`src/rtl/swt16_pkg.sv`:
```
// Shared SWT16 execute-stage definitions: ALU opcodes and execute FSM state encoding.
package swt16_pkg;

    localparam int ALU_OP_WIDTH = 4;

    localparam logic [ALU_OP_WIDTH-1:0] ALU_NOP   = 4'd0;
    localparam logic [ALU_OP_WIDTH-1:0] ALU_ADD   = 4'd1;
    localparam logic [ALU_OP_WIDTH-1:0] ALU_SUB   = 4'd2;
    localparam logic [ALU_OP_WIDTH-1:0] ALU_AND   = 4'd3;
    localparam logic [ALU_OP_WIDTH-1:0] ALU_OR    = 4'd4;
    localparam logic [ALU_OP_WIDTH-1:0] ALU_XOR   = 4'd5;
    localparam logic [ALU_OP_WIDTH-1:0] ALU_SLL   = 4'd6;
    localparam logic [ALU_OP_WIDTH-1:0] ALU_SRL   = 4'd7;
    localparam logic [ALU_OP_WIDTH-1:0] ALU_SRA   = 4'd8;
    localparam logic [ALU_OP_WIDTH-1:0] ALU_PASS2 = 4'd9;
    localparam logic [ALU_OP_WIDTH-1:0] ALU_MUL   = 4'd10;

    typedef enum logic [1:0] {
        ST_IDLE = 2'd0,
        ST_MUL  = 2'd1,
        ST_DONE = 2'd2
    } exec_state_t;

endpackage

```
`src/rtl/ialu_mul_iter.sv`:
```
// Iterative shift-add multiplier: one multiplier bit per cycle, W cycles per product,
// keeping the low W bits. Used by exec_mc only when EXEC_MUL_EN is defined.
module ialu_mul_iter #(
    parameter int W = 16
) (
    input  logic         clock,
    input  logic         reset,
    input  logic         start,
    input  logic [W-1:0] a,
    input  logic [W-1:0] b,
    output logic         busy,
    output logic         done,
    output logic [W-1:0] product
);

    localparam int CW = $clog2(W);

    logic [W-1:0]  mcand;
    logic [W-1:0]  mplier;
    logic [CW-1:0] count;

    // product holds its final value after the last step until the next start
    always_ff @(posedge clock or negedge reset) begin
        if (!reset) begin
            busy    <= 1'b0;
            mcand   <= '0;
            mplier  <= '0;
            count   <= '0;
            product <= '0;
        end else if (start) begin
            busy    <= 1'b1;
            mcand   <= a;
            mplier  <= b;
            count   <= '0;
            product <= '0;
        end else if (busy) begin
            if (mplier[0]) begin
                product <= product + mcand;
            end
            mcand  <= mcand << 1;
            mplier <= mplier >> 1;
            count  <= count + 1'b1;
            if (done) begin
                busy <= 1'b0;
            end
        end
    end

    assign done = busy && (count == CW'(W - 1));

endmodule

```
`src/rtl/exec_mc.sv`:
```
// SWT16 multi-cycle execute stage: registered operands, opcode-driven ALU, jump and
// data-memory side effects. Define EXEC_MUL_EN to add the stalling iterative multiplier.
module exec_mc
    import swt16_pkg::*;
#(
    parameter int DMEM_ADDR_WIDTH = 12,
    parameter int DMEM_WORD_WIDTH = 16,
    parameter int IALU_WORD_WIDTH = 16,
    parameter int ALU_OP_WIDTH    = 4,
    parameter int PC_WIDTH        = 12,
    parameter int PMEM_ADDR_WIDTH = 12,
    parameter int PMEM_WORD_WIDTH = 16,
    parameter int REG_IDX_WIDTH   = 4
) (
    input  logic                       clock,
    input  logic                       reset,
    input  logic                       in_valid,
    input  logic [ALU_OP_WIDTH-1:0]    in_alu_op,
    input  logic                       in_act_jump_to_ialu_res,
    input  logic                       in_act_load_dmem,
    input  logic                       in_act_store_dmem,
    input  logic                       in_act_write_res_to_reg,
    input  logic [PMEM_WORD_WIDTH-1:0] in_instr,
    input  logic [PC_WIDTH-1:0]        in_pc,
    input  logic [REG_IDX_WIDTH-1:0]   in_res_reg_idx,
    input  logic [IALU_WORD_WIDTH-1:0] in_src1,
    input  logic [IALU_WORD_WIDTH-1:0] in_src2,
    output logic                       out_stall,
    output logic                       out_valid,
    output logic                       out_act_load_dmem,
    output logic                       out_act_store_dmem,
    output logic                       out_act_write_res_to_reg,
    output logic                       out_set_pc,
    output logic                       out_flush,
    output logic [PMEM_ADDR_WIDTH-1:0] out_branch_pc,
    output logic [DMEM_ADDR_WIDTH-1:0] out_dmem_rd_addr,
    output logic [DMEM_ADDR_WIDTH-1:0] out_dmem_wr_addr,
    output logic [DMEM_WORD_WIDTH-1:0] out_dmem_wr_word,
    output logic [IALU_WORD_WIDTH-1:0] out_res,
    output logic [REG_IDX_WIDTH-1:0]   out_res_reg_idx,
    output logic [PMEM_WORD_WIDTH-1:0] out_instr,
    output logic [PC_WIDTH-1:0]        out_pc
);

    localparam int W   = IALU_WORD_WIDTH;
    localparam int SHW = $clog2(W);

    logic                       r_valid;
    logic [ALU_OP_WIDTH-1:0]    r_op;
    logic                       r_jmp, r_ld, r_st, r_wr;
    logic [PMEM_WORD_WIDTH-1:0] r_instr;
    logic [PC_WIDTH-1:0]        r_pc;
    logic [REG_IDX_WIDTH-1:0]   r_idx;
    logic [W-1:0]               r_src1, r_src2;

    exec_state_t  state;
    logic [W-1:0] alu_res;
    logic         op_known;
    logic         side_ok;
    logic [SHW-1:0] shamt;

    // A bubble is captured as all-zero so every output naturally reads 0
    always_ff @(posedge clock or negedge reset) begin
        if (!reset) begin
            r_valid <= 1'b0;
            r_op    <= '0;
            r_jmp   <= 1'b0;
            r_ld    <= 1'b0;
            r_st    <= 1'b0;
            r_wr    <= 1'b0;
            r_instr <= '0;
            r_pc    <= '0;
            r_idx   <= '0;
            r_src1  <= '0;
            r_src2  <= '0;
        end else if (!out_stall) begin
            r_valid <= in_valid;
            r_op    <= in_valid ? in_alu_op : '0;
            r_jmp   <= in_valid && in_act_jump_to_ialu_res;
            r_ld    <= in_valid && in_act_load_dmem;
            r_st    <= in_valid && in_act_store_dmem;
            r_wr    <= in_valid && in_act_write_res_to_reg;
            r_instr <= in_valid ? in_instr : '0;
            r_pc    <= in_valid ? in_pc : '0;
            r_idx   <= in_valid ? in_res_reg_idx : '0;
            r_src1  <= in_valid ? in_src1 : '0;
            r_src2  <= in_valid ? in_src2 : '0;
        end
    end

`ifdef EXEC_MUL_EN
    logic         mul_start, mul_busy, mul_done;
    logic [W-1:0] mul_product;

    assign mul_start = !out_stall && in_valid && (in_alu_op == ALU_MUL);

    ialu_mul_iter #(.W(W)) u_mul (
        .clock   (clock),
        .reset   (reset),
        .start   (mul_start),
        .a       (in_src1),
        .b       (in_src2),
        .busy    (mul_busy),
        .done    (mul_done),
        .product (mul_product)
    );

    // DONE also samples the next instruction, so back-to-back MULs have no gap
    always_ff @(posedge clock or negedge reset) begin
        if (!reset) begin
            state <= ST_IDLE;
        end else begin
            case (state)
                ST_IDLE, ST_DONE: state <= mul_start ? ST_MUL : ST_IDLE;
                ST_MUL:           if (mul_done || !mul_busy) state <= ST_DONE;
                default:          state <= ST_IDLE;
            endcase
        end
    end

    assign out_stall = (state == ST_MUL);
`else
    assign state     = ST_IDLE;
    assign out_stall = 1'b0;
`endif

    assign shamt = r_src2[SHW-1:0];

    always_comb begin
        alu_res  = '0;
        op_known = 1'b1;
        case (r_op)
            ALU_NOP:   alu_res = '0;
            ALU_ADD:   alu_res = r_src1 + r_src2;
            ALU_SUB:   alu_res = r_src1 - r_src2;
            ALU_AND:   alu_res = r_src1 & r_src2;
            ALU_OR:    alu_res = r_src1 | r_src2;
            ALU_XOR:   alu_res = r_src1 ^ r_src2;
            ALU_SLL:   alu_res = r_src1 << shamt;
            ALU_SRL:   alu_res = r_src1 >> shamt;
            ALU_SRA:   alu_res = $unsigned($signed(r_src1) >>> shamt);
            ALU_PASS2: alu_res = r_src2;
`ifdef EXEC_MUL_EN
            ALU_MUL:   alu_res = mul_product;
`endif
            default:   op_known = 1'b0;
        endcase
    end

    // Undefined opcodes complete as valid but must not touch PC, memory or registers
    assign out_valid = r_valid && (state != ST_MUL);
    assign side_ok   = out_valid && op_known;

    assign out_act_load_dmem        = side_ok && r_ld;
    assign out_act_store_dmem       = side_ok && r_st;
    assign out_act_write_res_to_reg = side_ok && r_wr;
    assign out_set_pc               = side_ok && r_jmp;
    assign out_flush                = side_ok && r_jmp;
    assign out_branch_pc    = out_set_pc ? alu_res[PMEM_ADDR_WIDTH-1:0] : '0;
    assign out_dmem_rd_addr = out_act_load_dmem ? r_src1[DMEM_ADDR_WIDTH-1:0] : '0;
    assign out_dmem_wr_addr = out_act_store_dmem ? r_src2[DMEM_ADDR_WIDTH-1:0] : '0;
    assign out_dmem_wr_word = out_act_store_dmem ? r_src1 : '0;
    assign out_res          = out_valid ? alu_res : '0;
    assign out_res_reg_idx  = out_valid ? r_idx : '0;
    assign out_instr        = out_valid ? r_instr : '0;
    assign out_pc           = out_valid ? r_pc : '0;

endmodule

```
`config.mk`:
```
export PLATFORM = ihp-sg13g2
export DESIGN_NAME = exec_mc
export DESIGN_NICKNAME = d
export VERILOG_FILES = /design/src/rtl/swt16_pkg.sv /design/src/rtl/ialu_mul_iter.sv /design/src/rtl/exec_mc.sv
export SDC_FILE = /design/constraint.sdc
export NUM_CORES = 1
export LEC_CHECK = 0
export ABC_CLOCK_PERIOD_IN_PS = 3410
export BUFFER_PORTS_ARGS = -buffer_cell sg13g2_buf_2
export CAP_MARGIN = 20
export CORE_MARGIN = 25
export CORE_UTILIZATION = 55
export DETAILED_ROUTE_END_ITERATION = 10
export HOLD_SLACK_MARGIN = 0.08
export PLACE_DENSITY = 0.79
export REMOVE_ABC_BUFFERS = 1
export SKIP_CTS_REPAIR_TIMING = 1
export SLEW_MARGIN = 30
export SYNTH_ARGS = -nofsm -noshare
export SYNTH_HDL_FRONTEND = slang
export SYNTH_HIERARCHICAL = 1
export SYNTH_SLANG_ARGS = --single-unit
export TNS_END_PERCENT = 10
```
`constraint.sdc`:
```
create_clock -name clock -period 3.41 [get_ports clock]
set_input_delay 1.023 -clock clock [delete_from_list [all_inputs] [get_ports clock]]
set_output_delay 1.023 -clock clock [all_outputs]
set_load 0.01 [all_outputs]
```
==> results of run 1 <==
## metal layers
layer   GRT usage (%)  share of wire [%]  wire length [µm]
Metal3          18.40                 45             15560
Metal2          28.16                 46             16200
Metal4         0.7478                8.8              3077
Metal5              0               0.20                69
## through the flow
step           setup slack, ps  hold WS (ps)  power [mW]  instances
5_1_grt                 -297.4         848.0       2.860       1210
3_5_place_dp             79.77          1178       1.743       1154
3_3_place_gp             80.45          1177       1.734       1154
4_1_cts                 -255.9         855.9       2.741       1178
6_report                -95.90         878.7       2.757       1210
2_1_floorplan           -32.80          1055       1.539        838
## sequential cells by signal, summed over array words and instances (netlist names)
| name | count |
|---|---|
| r_valid | 1 |
| r_instr | 16 |
| r_src1 | 16 |
| r_src2 | 16 |
| r_st | 1 |
| r_idx | 4 |
| r_op | 4 |
| r_wr | 1 |
| r_jmp | 1 |
| r_ld | 1 |
| r_pc | 12 |
## worst max path at each step
stage / endpoint / startpoint / slack, ps / cells after the start
2_1_floorplan: out_branch_pc[11] / r_src2[0] / -30 / 12
3_3_place_gp: out_branch_pc[11] / r_src2[1] / 80 / 14
3_5_place_dp: out_branch_pc[11] / r_src2[1] / 80 / 14
4_1_cts: out_branch_pc[11] / r_src2[1] / -260 / 14
5_1_grt: out_res[14] / r_src2[1] / -300 / 13
6_report: out_res[14] / r_src2[1] / -100 / 13
## critical path: cells and delay by family (launching register included)
kind | cells | cell delay, ps
AOI/OAI and AO/OA | 5 | 890
and+or+nand+nor | 6 | 870
DFF | 1 | 230
xor gates and xnor gates | 1 | 100
buffers and inverters | 1 | 90
## synthesized netlist by cell type (all sizes together)
cell,n
a21o,25
a21oi,71
a221oi,24
a22oi,25
and2,176
and3,3
and4,4
buf,103
dfrbpq,73
inv,29
mux2,26
mux4,6
nand2,74
nand2b,12
nand3,28
nand3b,2
nand4,10
nor2,60
nor2b,22
nor3,21
nor4,6
o21ai,79
or2,15
or3,3
or4,1
tielo,1
xnor2,32
xor2,10
## layout make-up
class	count	area share, %
Clock buffer	17	4.990
Clock inverter	7	0.2537
Inverter	29	1.063
Multi-Input combinational cell	735	50.16
Sequential cell	73	23.85
Tie cell	1	0.04833
Timing Repair Buffer	348	19.64
## power groups by stage
stage	clock (mW)	sequential [mW]	combinational (mW)
floorplan	0	1.25	0.289
global placement	0	1.23	0.505
detailed placement	0	1.23	0.513
CTS	1.00	1.22	0.516
global route	1.04	1.23	0.595
finish	0.988	1.22	0.546
## cell families after synthesis
family / count (synthesis) / share of synthesized area [%]
AOI/OAI and AO/OA: 224 / 19.22
xor gates and xnor gates: 42 / 5.076
buffers and inverters: 132 / 7.976
DFF: 73 / 29.78
muxes: 32 / 5.831
other: 1 / 0.06043
and+or+nand+nor: 437 / 32.06
==> flow_results.xml, run 1 <==
<?xml version="1.0" encoding="UTF-8"?>
<metrics>
  <group name="min_path">
    <metric name="hold_path_end" unit="">r_src1[2]</metric>
    <metric name="timing.hold.worst_path_depth" unit="">2</metric>
    <metric name="hold_path.class" unit="">input port to flop</metric>
    <metric name="worstHoldStart" unit="">in_src1[2]</metric>
  </group>
  <group name="power">
    <metric name="power.internal" unit="mW">2.144</metric>
    <metric name="p_switching" unit="mW">0.6127</metric>
    <metric name="share_of_total_power_in_sequential_cells" unit="%">44.4</metric>
    <metric name="switching_share" unit="%">22.23</metric>
    <metric name="power-per-cell-area" unit="mW/mm²">183.6</metric>
    <metric name="leakagePower" unit="nW">472.8</metric>
    <metric name="pwr-share-comb" unit="%">19.8</metric>
    <metric name="peakVddDrop" unit="mV">3.302</metric>
    <metric name="share_clk_of_total_power" unit="%">35.8</metric>
  </group>
  <group name="timing">
    <metric name="hold_viol" unit="">0</metric>
    <metric name="setup_repair_after_global_routing_missed_its_margin" unit="">true</metric>
    <metric name="number_of_max_fanout_violations_in_the_final_report" unit="">1</metric>
    <metric name="final_period_minus_worst_setup_slack" unit="ps">3506</metric>
    <metric name="worst-slew-pin-transition" unit="ps">378.3</metric>
    <metric name="worst_rel_slew_slack" unit="%">84.91</metric>
    <metric name="totalNegativeSetupSlack" unit="ps">-454.3</metric>
    <metric name="timing.fmax" unit="MHz">285.2</metric>
    <metric name="finalSetupViolations" unit="">8</metric>
    <metric name="post-route-period-util" unit="%">102.8</metric>
    <metric name="timing.final.ws_setup" unit="ps">-95.90</metric>
    <metric name="drv_slew" unit="">0</metric>
  </group>
  <group name="synthesis">
    <metric name="netlist_instances" unit="">941</metric>
    <metric name="yosys_warnings" unit="">3</metric>
    <metric name="post_synth_main_area_contributors" unit="">dfrbpq_1, and2_1, o21ai_1, buf_1, a21oi_1</metric>
    <metric name="synth_seq_area_share" unit="%">29.78</metric>
    <metric name="post_synth.cell_area_avg" unit="µm²">12.76</metric>
    <metric name="synth.cell_area" unit="mm²">0.01201</metric>
    <metric name="synthDistinctLibCells" unit="">38</metric>
    <metric name="synth.top_cell.area_share" unit="%">29.78</metric>
    <metric name="yosysTopAreaCell" unit="">dfrbpq_1</metric>
    <metric name="yosys_register_bits" unit="">73</metric>
  </group>
  <group name="critical_path">
    <metric name="arrival_worst_endpoint" unit="ps">2480</metric>
    <metric name="worstPathCellList" unit="">nor4_2, nand3_1, a221oi_1, a22oi_1, or2_1, a22oi_1, nand3b_1, a221oi_1, nor3_2, xnor2_1, a221oi_1, nor2b_1, buf_2</metric>
    <metric name="critPathSlowestCell" unit="">a221oi_1</metric>
    <metric name="crit_path_end_kind" unit="">output port</metric>
    <metric name="timing.critical_path.from_type" unit="">flop</metric>
    <metric name="most_numerous_cell_on_the_critical_path" unit="">a221oi_1</metric>
    <metric name="crit_required" unit="ps">2390</metric>
    <metric name="cp_slowest_stage_delay" unit="ps">250</metric>
    <metric name="worstPathMaxFanout" unit="">7</metric>
    <metric name="setup.worst_path.class" unit="">flop to output port</metric>
  </group>
  <group name="floorplan">
    <metric name="placementRows" unit="">38</metric>
    <metric name="tap_cells" unit="">0</metric>
    <metric name="num_io_pins" unit="">182</metric>
    <metric name="initial_utilization" unit="%">56.93</metric>
    <metric name="die_area" unit="mm²">0.03912</metric>
    <metric name="fp.coreArea" unit="mm²">0.02110</metric>
    <metric name="die_width" unit="µm">197.8</metric>
    <metric name="die-height" unit="µm">197.8</metric>
  </group>
  <group name="outcome">
    <metric name="run_status" unit="">complete, but fails checks</metric>
    <metric name="failed_checks" unit="">max-fanout violations, negative setup slack</metric>
  </group>
  <group name="route">
    <metric name="drt_drc_violations_left" unit="">0</metric>
    <metric name="dr.pass1.iters" unit="">5</metric>
    <metric name="drt_wl_total" unit="µm">34910</metric>
    <metric name="detail_route.iter0.violations" unit="">736</metric>
    <metric name="detailroute.via_count" unit="">7669</metric>
    <metric name="drt-vias-per-instance" unit="">6.338</metric>
    <metric name="drt.antenna.violating_nets" unit="">0</metric>
    <metric name="routedWlPerCell" unit="µm">28.85</metric>
  </group>
  <group name="clock_network">
    <metric name="cts.path.max_buffers" unit="">2</metric>
    <metric name="tritoncts_num_sinks" unit="">73</metric>
    <metric name="cts_tree" unit="">done</metric>
    <metric name="root_buffer" unit="">buf_8</metric>
    <metric name="clkTransAtPathRegs" unit="ps">30</metric>
    <metric name="clock_buffer_count_from_cts" unit="">17</metric>
    <metric name="cts_max_level" unit="">4</metric>
  </group>
  <group name="grt">
    <metric name="globalRoute.totalOverflow" unit="">0</metric>
    <metric name="antenna_violations_before_repair" unit="">0</metric>
    <metric name="vias_in_the_first_global_route" unit="">7207</metric>
    <metric name="gr-usage-all-layers" unit="%">11.54</metric>
    <metric name="grt_max_degree" unit="">17</metric>
    <metric name="grt_first_pass_wirelength" unit="µm">51600</metric>
  </group>
  <group name="job">
    <metric name="maxCapViolations" unit="">0</metric>
  </group>
  <group name="placement">
    <metric name="place.gp.congestion" unit="">0.5922</metric>
    <metric name="count_of_buffers_from_port_buffering" unit="">180</metric>
    <metric name="dp_hpwl" unit="µm">28280</metric>
    <metric name="placed_inst_area" unit="mm²">0.01384</metric>
  </group>
  <group name="layout">
    <metric name="layout_common_cells" unit="">buf_2, and2_1, buf_1, o21ai_1, nand2_1</metric>
    <metric name="flow.area_growth_from_synthesis" unit="%">25.02</metric>
    <metric name="layout-drive-gt1-share" unit="%">20.25</metric>
    <metric name="ff_latch_area" unit="mm²">0.003582</metric>
    <metric name="fin_area" unit="mm²">0.01502</metric>
    <metric name="antenna_cells" unit="">0</metric>
    <metric name="final_net_count" unit="">1280</metric>
    <metric name="multi_input_area" unit="mm²">0.007532</metric>
    <metric name="post-route-util" unit="%">71.17</metric>
    <metric name="nFillCells" unit="">1082</metric>
    <metric name="mostFrequentLayoutCell" unit="">buf_2</metric>
  </group>
</metrics>
(Power assumes the default switching activity.)
==> run 2, diff against run 1 <==
Settings changed: PLACE_DENSITY 0.79 to 0.92, REMOVE_ABC_BUFFERS 1 to default.
==> run 2 against run 1 <==
The run still ends with max-fanout violations, negative setup slack unresolved. First-iteration DRC count rose by 23%. Power rose by 1.4%. Critical path depth rose by 3. Clock power barely moved. Die area did not move. Flip-flop and latch count did not move. Setup slack got worse by 14 ps. Critical endpoint is now out_branch_pc[11].
==> flow_results.xml, run 2 (synthesis results as in run 1) <==
<?xml version="1.0" encoding="UTF-8"?>
<metrics>
  <group name="outcome">
    <metric name="run_status" unit="">complete, but fails checks</metric>
    <metric name="failed_checks" unit="">max-fanout violations, negative setup slack</metric>
  </group>
  <group name="power">
    <metric name="leakagePower" unit="nW">502.2</metric>
    <metric name="power-per-cell-area" unit="mW/mm²">186.8</metric>
    <metric name="peakVddDrop" unit="mV">12.92</metric>
  </group>
  <group name="layout">
    <metric name="final_net_count" unit="">1268</metric>
    <metric name="nFillCells" unit="">970</metric>
    <metric name="multi_input_area" unit="mm²">0.007535</metric>
    <metric name="ff_latch_area" unit="mm²">0.003591</metric>
    <metric name="layout_common_cells" unit="">buf_2, and2_1, buf_1, o21ai_1, nand2_1</metric>
    <metric name="fin_area" unit="mm²">0.01497</metric>
    <metric name="mostFrequentLayoutCell" unit="">buf_2</metric>
    <metric name="flow.area_growth_from_synthesis" unit="%">24.59</metric>
    <metric name="layout-drive-gt1-share" unit="%">21.04</metric>
    <metric name="antenna_cells" unit="">0</metric>
    <metric name="reg.largest.list" unit="">r_instr: 16 flops, r_src1: 16 flops, r_src2: 16 flops</metric>
  </group>
  <group name="route">
    <metric name="drt.antenna.violating_nets" unit="">0</metric>
    <metric name="drt_wl_total" unit="µm">37100</metric>
    <metric name="routedWlPerCell" unit="µm">30.97</metric>
    <metric name="drt_drc_violations_left" unit="">0</metric>
    <metric name="detail_route.iter0.violations" unit="">905</metric>
    <metric name="drt-vias-per-instance" unit="">6.846</metric>
    <metric name="detailroute.via_count" unit="">8202</metric>
    <metric name="dr.pass1.iters" unit="">5</metric>
  </group>
  <group name="critical_path">
    <metric name="crit_path_end_kind" unit="">output port</metric>
    <metric name="critPathSlowestCell" unit="">a221oi_1</metric>
    <metric name="setup.worst_path.class" unit="">flop to output port</metric>
    <metric name="worstPathMaxFanout" unit="">6</metric>
    <metric name="arrival_worst_endpoint" unit="ps">2500</metric>
    <metric name="cp_slowest_stage_delay" unit="ps">210</metric>
    <metric name="worstPathCellList" unit="">nor2b_2, buf_2, a21oi_1, xnor2_1, a21oi_1, o21ai_1, buf_2, buf_1, a221oi_1, o21ai_1, a21oi_1, a21oi_2, xnor2_1, a221oi_1, nor2_1, buf_2</metric>
    <metric name="timing.critical_path.from_type" unit="">flop</metric>
    <metric name="crit_required" unit="ps">2390</metric>
  </group>
  <group name="clock_network">
    <metric name="tritoncts_num_sinks" unit="">73</metric>
    <metric name="cts_tree" unit="">done</metric>
    <metric name="cts_max_level" unit="">4</metric>
    <metric name="root_buffer" unit="">buf_8</metric>
    <metric name="clock_buffer_count_from_cts" unit="">17</metric>
    <metric name="clkTransAtPathRegs" unit="ps">30</metric>
    <metric name="cts.path.max_buffers" unit="">2</metric>
  </group>
  <group name="floorplan">
    <metric name="die-height" unit="µm">197.8</metric>
    <metric name="placementRows" unit="">38</metric>
    <metric name="num_io_pins" unit="">182</metric>
    <metric name="fp.coreArea" unit="mm²">0.02110</metric>
    <metric name="die_area" unit="mm²">0.03912</metric>
    <metric name="initial_utilization" unit="%">56.93</metric>
    <metric name="die_width" unit="µm">197.8</metric>
    <metric name="tap_cells" unit="">0</metric>
  </group>
  <group name="synthesis">
    <metric name="synth.net_count" unit="">1016</metric>
  </group>
  <group name="timing">
    <metric name="timing.fmax" unit="MHz">284.1</metric>
    <metric name="number_of_max_fanout_violations_in_the_final_report" unit="">1</metric>
    <metric name="timing.final.ws_setup" unit="ps">-110.0</metric>
    <metric name="setup_repair_after_global_routing_missed_its_margin" unit="">true</metric>
    <metric name="worst-slew-pin-transition" unit="ps">323.5</metric>
    <metric name="drv_slew" unit="">0</metric>
    <metric name="post-route-period-util" unit="%">103.2</metric>
    <metric name="worst_rel_slew_slack" unit="%">87.10</metric>
    <metric name="final_period_minus_worst_setup_slack" unit="ps">3520</metric>
    <metric name="hold_viol" unit="">0</metric>
    <metric name="finalSetupViolations" unit="">11</metric>
  </group>
  <group name="grt">
    <metric name="grt_max_degree" unit="">17</metric>
    <metric name="antenna_violations_before_repair" unit="">0</metric>
    <metric name="vias_in_the_first_global_route" unit="">7269</metric>
    <metric name="globalRoute.totalOverflow" unit="">0</metric>
    <metric name="gr-usage-all-layers" unit="%">11.84</metric>
    <metric name="grt_first_pass_wirelength" unit="µm">52740</metric>
  </group>
  <group name="placement">
    <metric name="detailedPlace.worstSlack" unit="ps">90.93</metric>
    <metric name="count_of_buffers_from_port_buffering" unit="">180</metric>
    <metric name="place.gp.congestion" unit="">0.6011</metric>
    <metric name="dp_hpwl" unit="µm">28430</metric>
    <metric name="placed_inst_area" unit="mm²">0.01376</metric>
  </group>
  <group name="job">
    <metric name="maxCapViolations" unit="">0</metric>
  </group>
  <group name="min_path">
    <metric name="hold_path.class" unit="">input port to flop</metric>
  </group>
</metrics>
-- run 2: area by class of cell --
type	count	share of cell area [%]
multi-input combinational	735	50.35
sequential	73	23.99
timing repair buffer	336	19.28
clock buffer	17	5.007
inverter	29	1.067
clock inverter	7	0.2546
tie	1	0.04850
-- run 2: stage by stage --
stage	hold slack, ps	power (mW)	instances	utilization, %	setup TNS, ps
floorplan	1055	1.567	941	-	0
global placement	1169	1.726	1143	65.20	0
detailed placement	1172	1.739	1143	65.20	0
CTS	854.2	2.753	1167	68.94	-1896
global route	846.1	2.882	1198	70.93	-2312
finish	869.6	2.795	1198	70.93	-651.2
-- run 2: routing by layer --
layer / track usage (%) / wire [µm]
Metal2: 30.55 / 17550
Metal3: 16.98 / 14500
Metal4: 1.212 / 4511
Metal5: 0.2505 / 528
-- run 2: path summary, 6_finish.rpt --
| check | startpoint | end | slack [ps] | depth (start not counted) |
|---|---|---|---|---|
| worst max-delay path | r_op[1] | out_branch_pc[11] | -110 | 16 |
| worst min-delay path | in_valid | r_valid | 870 | 1 |
| max in group asynchronous | reset | r_op[0] | 1840 | 3 |
| min in group asynchronous | reset | r_pc[9] | 960 | 1 |
-- run 2: critical path: cells and delay by family (launching register included) --
kind,cells,cell delay (ps)
flip-flops,1,200
AO/OA/AOI/OAI,8,1040
AND/OR/NAND/NOR,2,280
buffers and inverters,4,420
XOR/XNOR,2,250
-- run 2: power by group --
part           switching [mW]  total [mW]  internal (mW)
registers              0.0263        1.23           1.20
clock network           0.301        1.01          0.707
logic                   0.320       0.559          0.239
total                   0.647        2.80           2.15
==> run 3, diff against run 2 <==
Settings changed: GPL_TIMING_DRIVEN from default to 0, MAX_ROUTING_LAYER from default to Metal4.
==> run 3 against run 2 <==
The flow still finishes with violations (max-fanout violations, negative setup slack). Fmax is 4.0% lower. Clock-buffer cell count unchanged. Die area unchanged. Critical path depth increased by 1. Setup slack got worse by 150 ps. Via count up 7.3%. Non-clock buffer count grew 70. Sequential share of layout area shrank 1.3 points. Clock power about the same. Final area rose by 5.6%. First-iteration DRC count up 58%. Routed wire length is 14% higher. Critical path type unchanged. Largest power group unchanged.
==> flow_results.xml, run 3 (synthesis results as in run 1) <==
<?xml version="1.0" encoding="UTF-8"?>
<metrics>
  <group name="placement">
    <metric name="dp_hpwl" unit="µm">32530</metric>
    <metric name="dp.cells" unit="">1214</metric>
    <metric name="count_of_buffers_from_port_buffering" unit="">180</metric>
    <metric name="detailedPlace.worstSlack" unit="ps">-452.8</metric>
    <metric name="placed_inst_area" unit="mm²">0.01432</metric>
    <metric name="place.gp.congestion" unit="">0.7493</metric>
  </group>
  <group name="layout">
    <metric name="final_net_count" unit="">1338</metric>
    <metric name="layout_common_cells" unit="">buf_2, buf_1, and2_1, o21ai_1, nand2_1</metric>
    <metric name="flow.area_growth_from_synthesis" unit="%">31.57</metric>
    <metric name="reg.largest.list" unit="">r_instr: 16 flops, r_src1: 16 flops, r_src2: 16 flops</metric>
    <metric name="post_layout_nonfiller_instances" unit="">1268</metric>
    <metric name="antenna_cells" unit="">0</metric>
    <metric name="layout-drive-gt1-share" unit="%">21.45</metric>
    <metric name="fin_area" unit="mm²">0.01580</metric>
    <metric name="nFillCells" unit="">887</metric>
    <metric name="mostFrequentLayoutCell" unit="">buf_2</metric>
  </group>
  <group name="timing">
    <metric name="worst-slew-pin-transition" unit="ps">572.0</metric>
    <metric name="timing.fmax" unit="MHz">272.7</metric>
    <metric name="finalSetupViolations" unit="">10</metric>
    <metric name="setup_repair_after_global_routing_missed_its_margin" unit="">true</metric>
    <metric name="worst_rel_slew_slack" unit="%">77.19</metric>
    <metric name="hold_viol" unit="">0</metric>
    <metric name="final_period_minus_worst_setup_slack" unit="ps">3667</metric>
    <metric name="drv_slew" unit="">0</metric>
    <metric name="post-route-period-util" unit="%">107.5</metric>
    <metric name="timing.final.ws_setup" unit="ps">-256.9</metric>
    <metric name="totalNegativeSetupSlack" unit="ps">-2024</metric>
    <metric name="number_of_max_fanout_violations_in_the_final_report" unit="">1</metric>
  </group>
  <group name="route">
    <metric name="drt-vias-per-instance" unit="">6.941</metric>
    <metric name="drt_drc_violations_left" unit="">0</metric>
    <metric name="detailroute.via_count" unit="">8801</metric>
    <metric name="drt.antenna.violating_nets" unit="">0</metric>
    <metric name="detail_route.iter0.violations" unit="">1430</metric>
    <metric name="drt_wl_total" unit="µm">42380</metric>
    <metric name="dr.pass1.iters" unit="">6</metric>
    <metric name="routedWlPerCell" unit="µm">33.43</metric>
  </group>
  <group name="critical_path">
    <metric name="family_with_the_most_delay_on_the_worst_path" unit="">compound AO/OA/AOI/OAI gates</metric>
    <metric name="setup.worst_path.class" unit="">flop to output port</metric>
    <metric name="crit_path_end_kind" unit="">output port</metric>
    <metric name="cp_num_buf_inv" unit="">5</metric>
    <metric name="cp_slowest_stage_delay" unit="ps">260</metric>
    <metric name="critPathSlowestCell" unit="">or4_1</metric>
    <metric name="crit_required" unit="ps">2390</metric>
    <metric name="arrival_worst_endpoint" unit="ps">2640</metric>
    <metric name="worstPathCellList" unit="">buf_8, buf_16, buf_16, or4_1, buf_1, o21ai_1, o21ai_1, a21oi_2, and4_1, a221oi_1, o21ai_1, nand3_1, a21oi_2, xnor2_1, a221oi_1, nor2b_1, buf_2</metric>
    <metric name="worstPathMaxFanout" unit="">6</metric>
    <metric name="most_numerous_cell_on_the_critical_path" unit="">o21ai_1</metric>
    <metric name="timing.critical_path.from_type" unit="">flop</metric>
  </group>
  <group name="floorplan">
    <metric name="initial_utilization" unit="%">56.93</metric>
    <metric name="die_width" unit="µm">197.8</metric>
    <metric name="fp.coreArea" unit="mm²">0.02110</metric>
    <metric name="placementRows" unit="">38</metric>
    <metric name="die-height" unit="µm">197.8</metric>
    <metric name="die_area" unit="mm²">0.03912</metric>
    <metric name="num_io_pins" unit="">182</metric>
    <metric name="tap_cells" unit="">0</metric>
  </group>
  <group name="job">
    <metric name="maxCapViolations" unit="">0</metric>
  </group>
  <group name="grt">
    <metric name="vias_in_the_first_global_route" unit="">7673</metric>
    <metric name="antenna_violations_before_repair" unit="">0</metric>
    <metric name="globalRoute.totalOverflow" unit="">0</metric>
    <metric name="grt_first_pass_wirelength" unit="µm">58540</metric>
    <metric name="grt_max_degree" unit="">17</metric>
    <metric name="gr-usage-all-layers" unit="%">18.60</metric>
  </group>
  <group name="min_path">
    <metric name="hold_path.class" unit="">input port to flop</metric>
  </group>
  <group name="clock_network">
    <metric name="clock_buffer_count_from_cts" unit="">17</metric>
    <metric name="cts_tree" unit="">done</metric>
    <metric name="root_buffer" unit="">buf_8</metric>
    <metric name="tritoncts_num_sinks" unit="">73</metric>
    <metric name="cts_max_level" unit="">4</metric>
    <metric name="clkTransAtPathRegs" unit="ps">30</metric>
    <metric name="cts.path.max_buffers" unit="">2</metric>
  </group>
  <group name="outcome">
    <metric name="failed_checks" unit="">max-fanout violations, negative setup slack</metric>
    <metric name="run_status" unit="">complete, but fails checks</metric>
  </group>
  <group name="power">
    <metric name="leakagePower" unit="nW">471.4</metric>
    <metric name="power-per-cell-area" unit="mW/mm²">181.1</metric>
    <metric name="peakVddDrop" unit="mV">3.169</metric>
  </group>
  <group name="synthesis">
    <metric name="synth.net_count" unit="">1016</metric>
  </group>
</metrics>
## run 3: cell types whose count changed in the layout (fill, tap and decap cells not counted), moves of 3 or more
| cell | previous run | this run |
|---|---|---|
| dfrbpq_1 | 65 | 69 |
| buf_4 | 4 | 12 |
| buf_1 | 134 | 178 |
| dfrbpq_2 | 8 | 4 |
| buf_2 | 194 | 197 |
| buf_8 | 5 | 18 |
## run 3: metrics by stage
step	power [mW]	util [%]	hold WS, ps
after detailed placement	1.776	67.87	1127
after global placement	1.732	64.67	1121
final	2.863	74.91	827.9
after floorplan	1.567	-	1055
after CTS	2.793	71.60	810.9
after global routing	2.938	74.91	788.5
## run 3: cell type report
cell class              count  area (µm²)  share of cell area (%)
clock buffers              17       749.3                   4.742
multi-input cells         735        7519                   47.58
tie cells                   1       7.258                 0.04592
flip-flops and latches     73        3583                   22.68
repair buffers            306        2876                   18.20
clock inverters             7       38.10                  0.2411
inverters                  29       161.5                   1.022
plain buffers             100       869.1                   5.499
## run 3: worst paths after layout
kind	from	to	slack, ps	cells after the start
min in group asynchronous	reset	r_src2[2]	1150	2
max in group asynchronous	reset	r_src1[4]	1680	4
hold / removal	in_valid	r_valid	830	1
setup / recovery	r_src2[0]	out_res[11]	-260	17
## run 3: metal layers
metal	wire [µm]	share of wire, %	vias up	global-route usage [%]
Metal1	-	-	3889	-
Metal2	18390	43	3898	33.37
Metal3	17490	41	1014	20.39
Metal4	6502	15	0	1.541
Metal5	0	0	-	-
## run 3: report_power, final
part	total, mW	switching (mW)	internal, mW
sequential	1.21	0.0133	1.20
combinational	0.639	0.368	0.271
clock	1.01	0.303	0.707
total	2.86	0.683	2.18
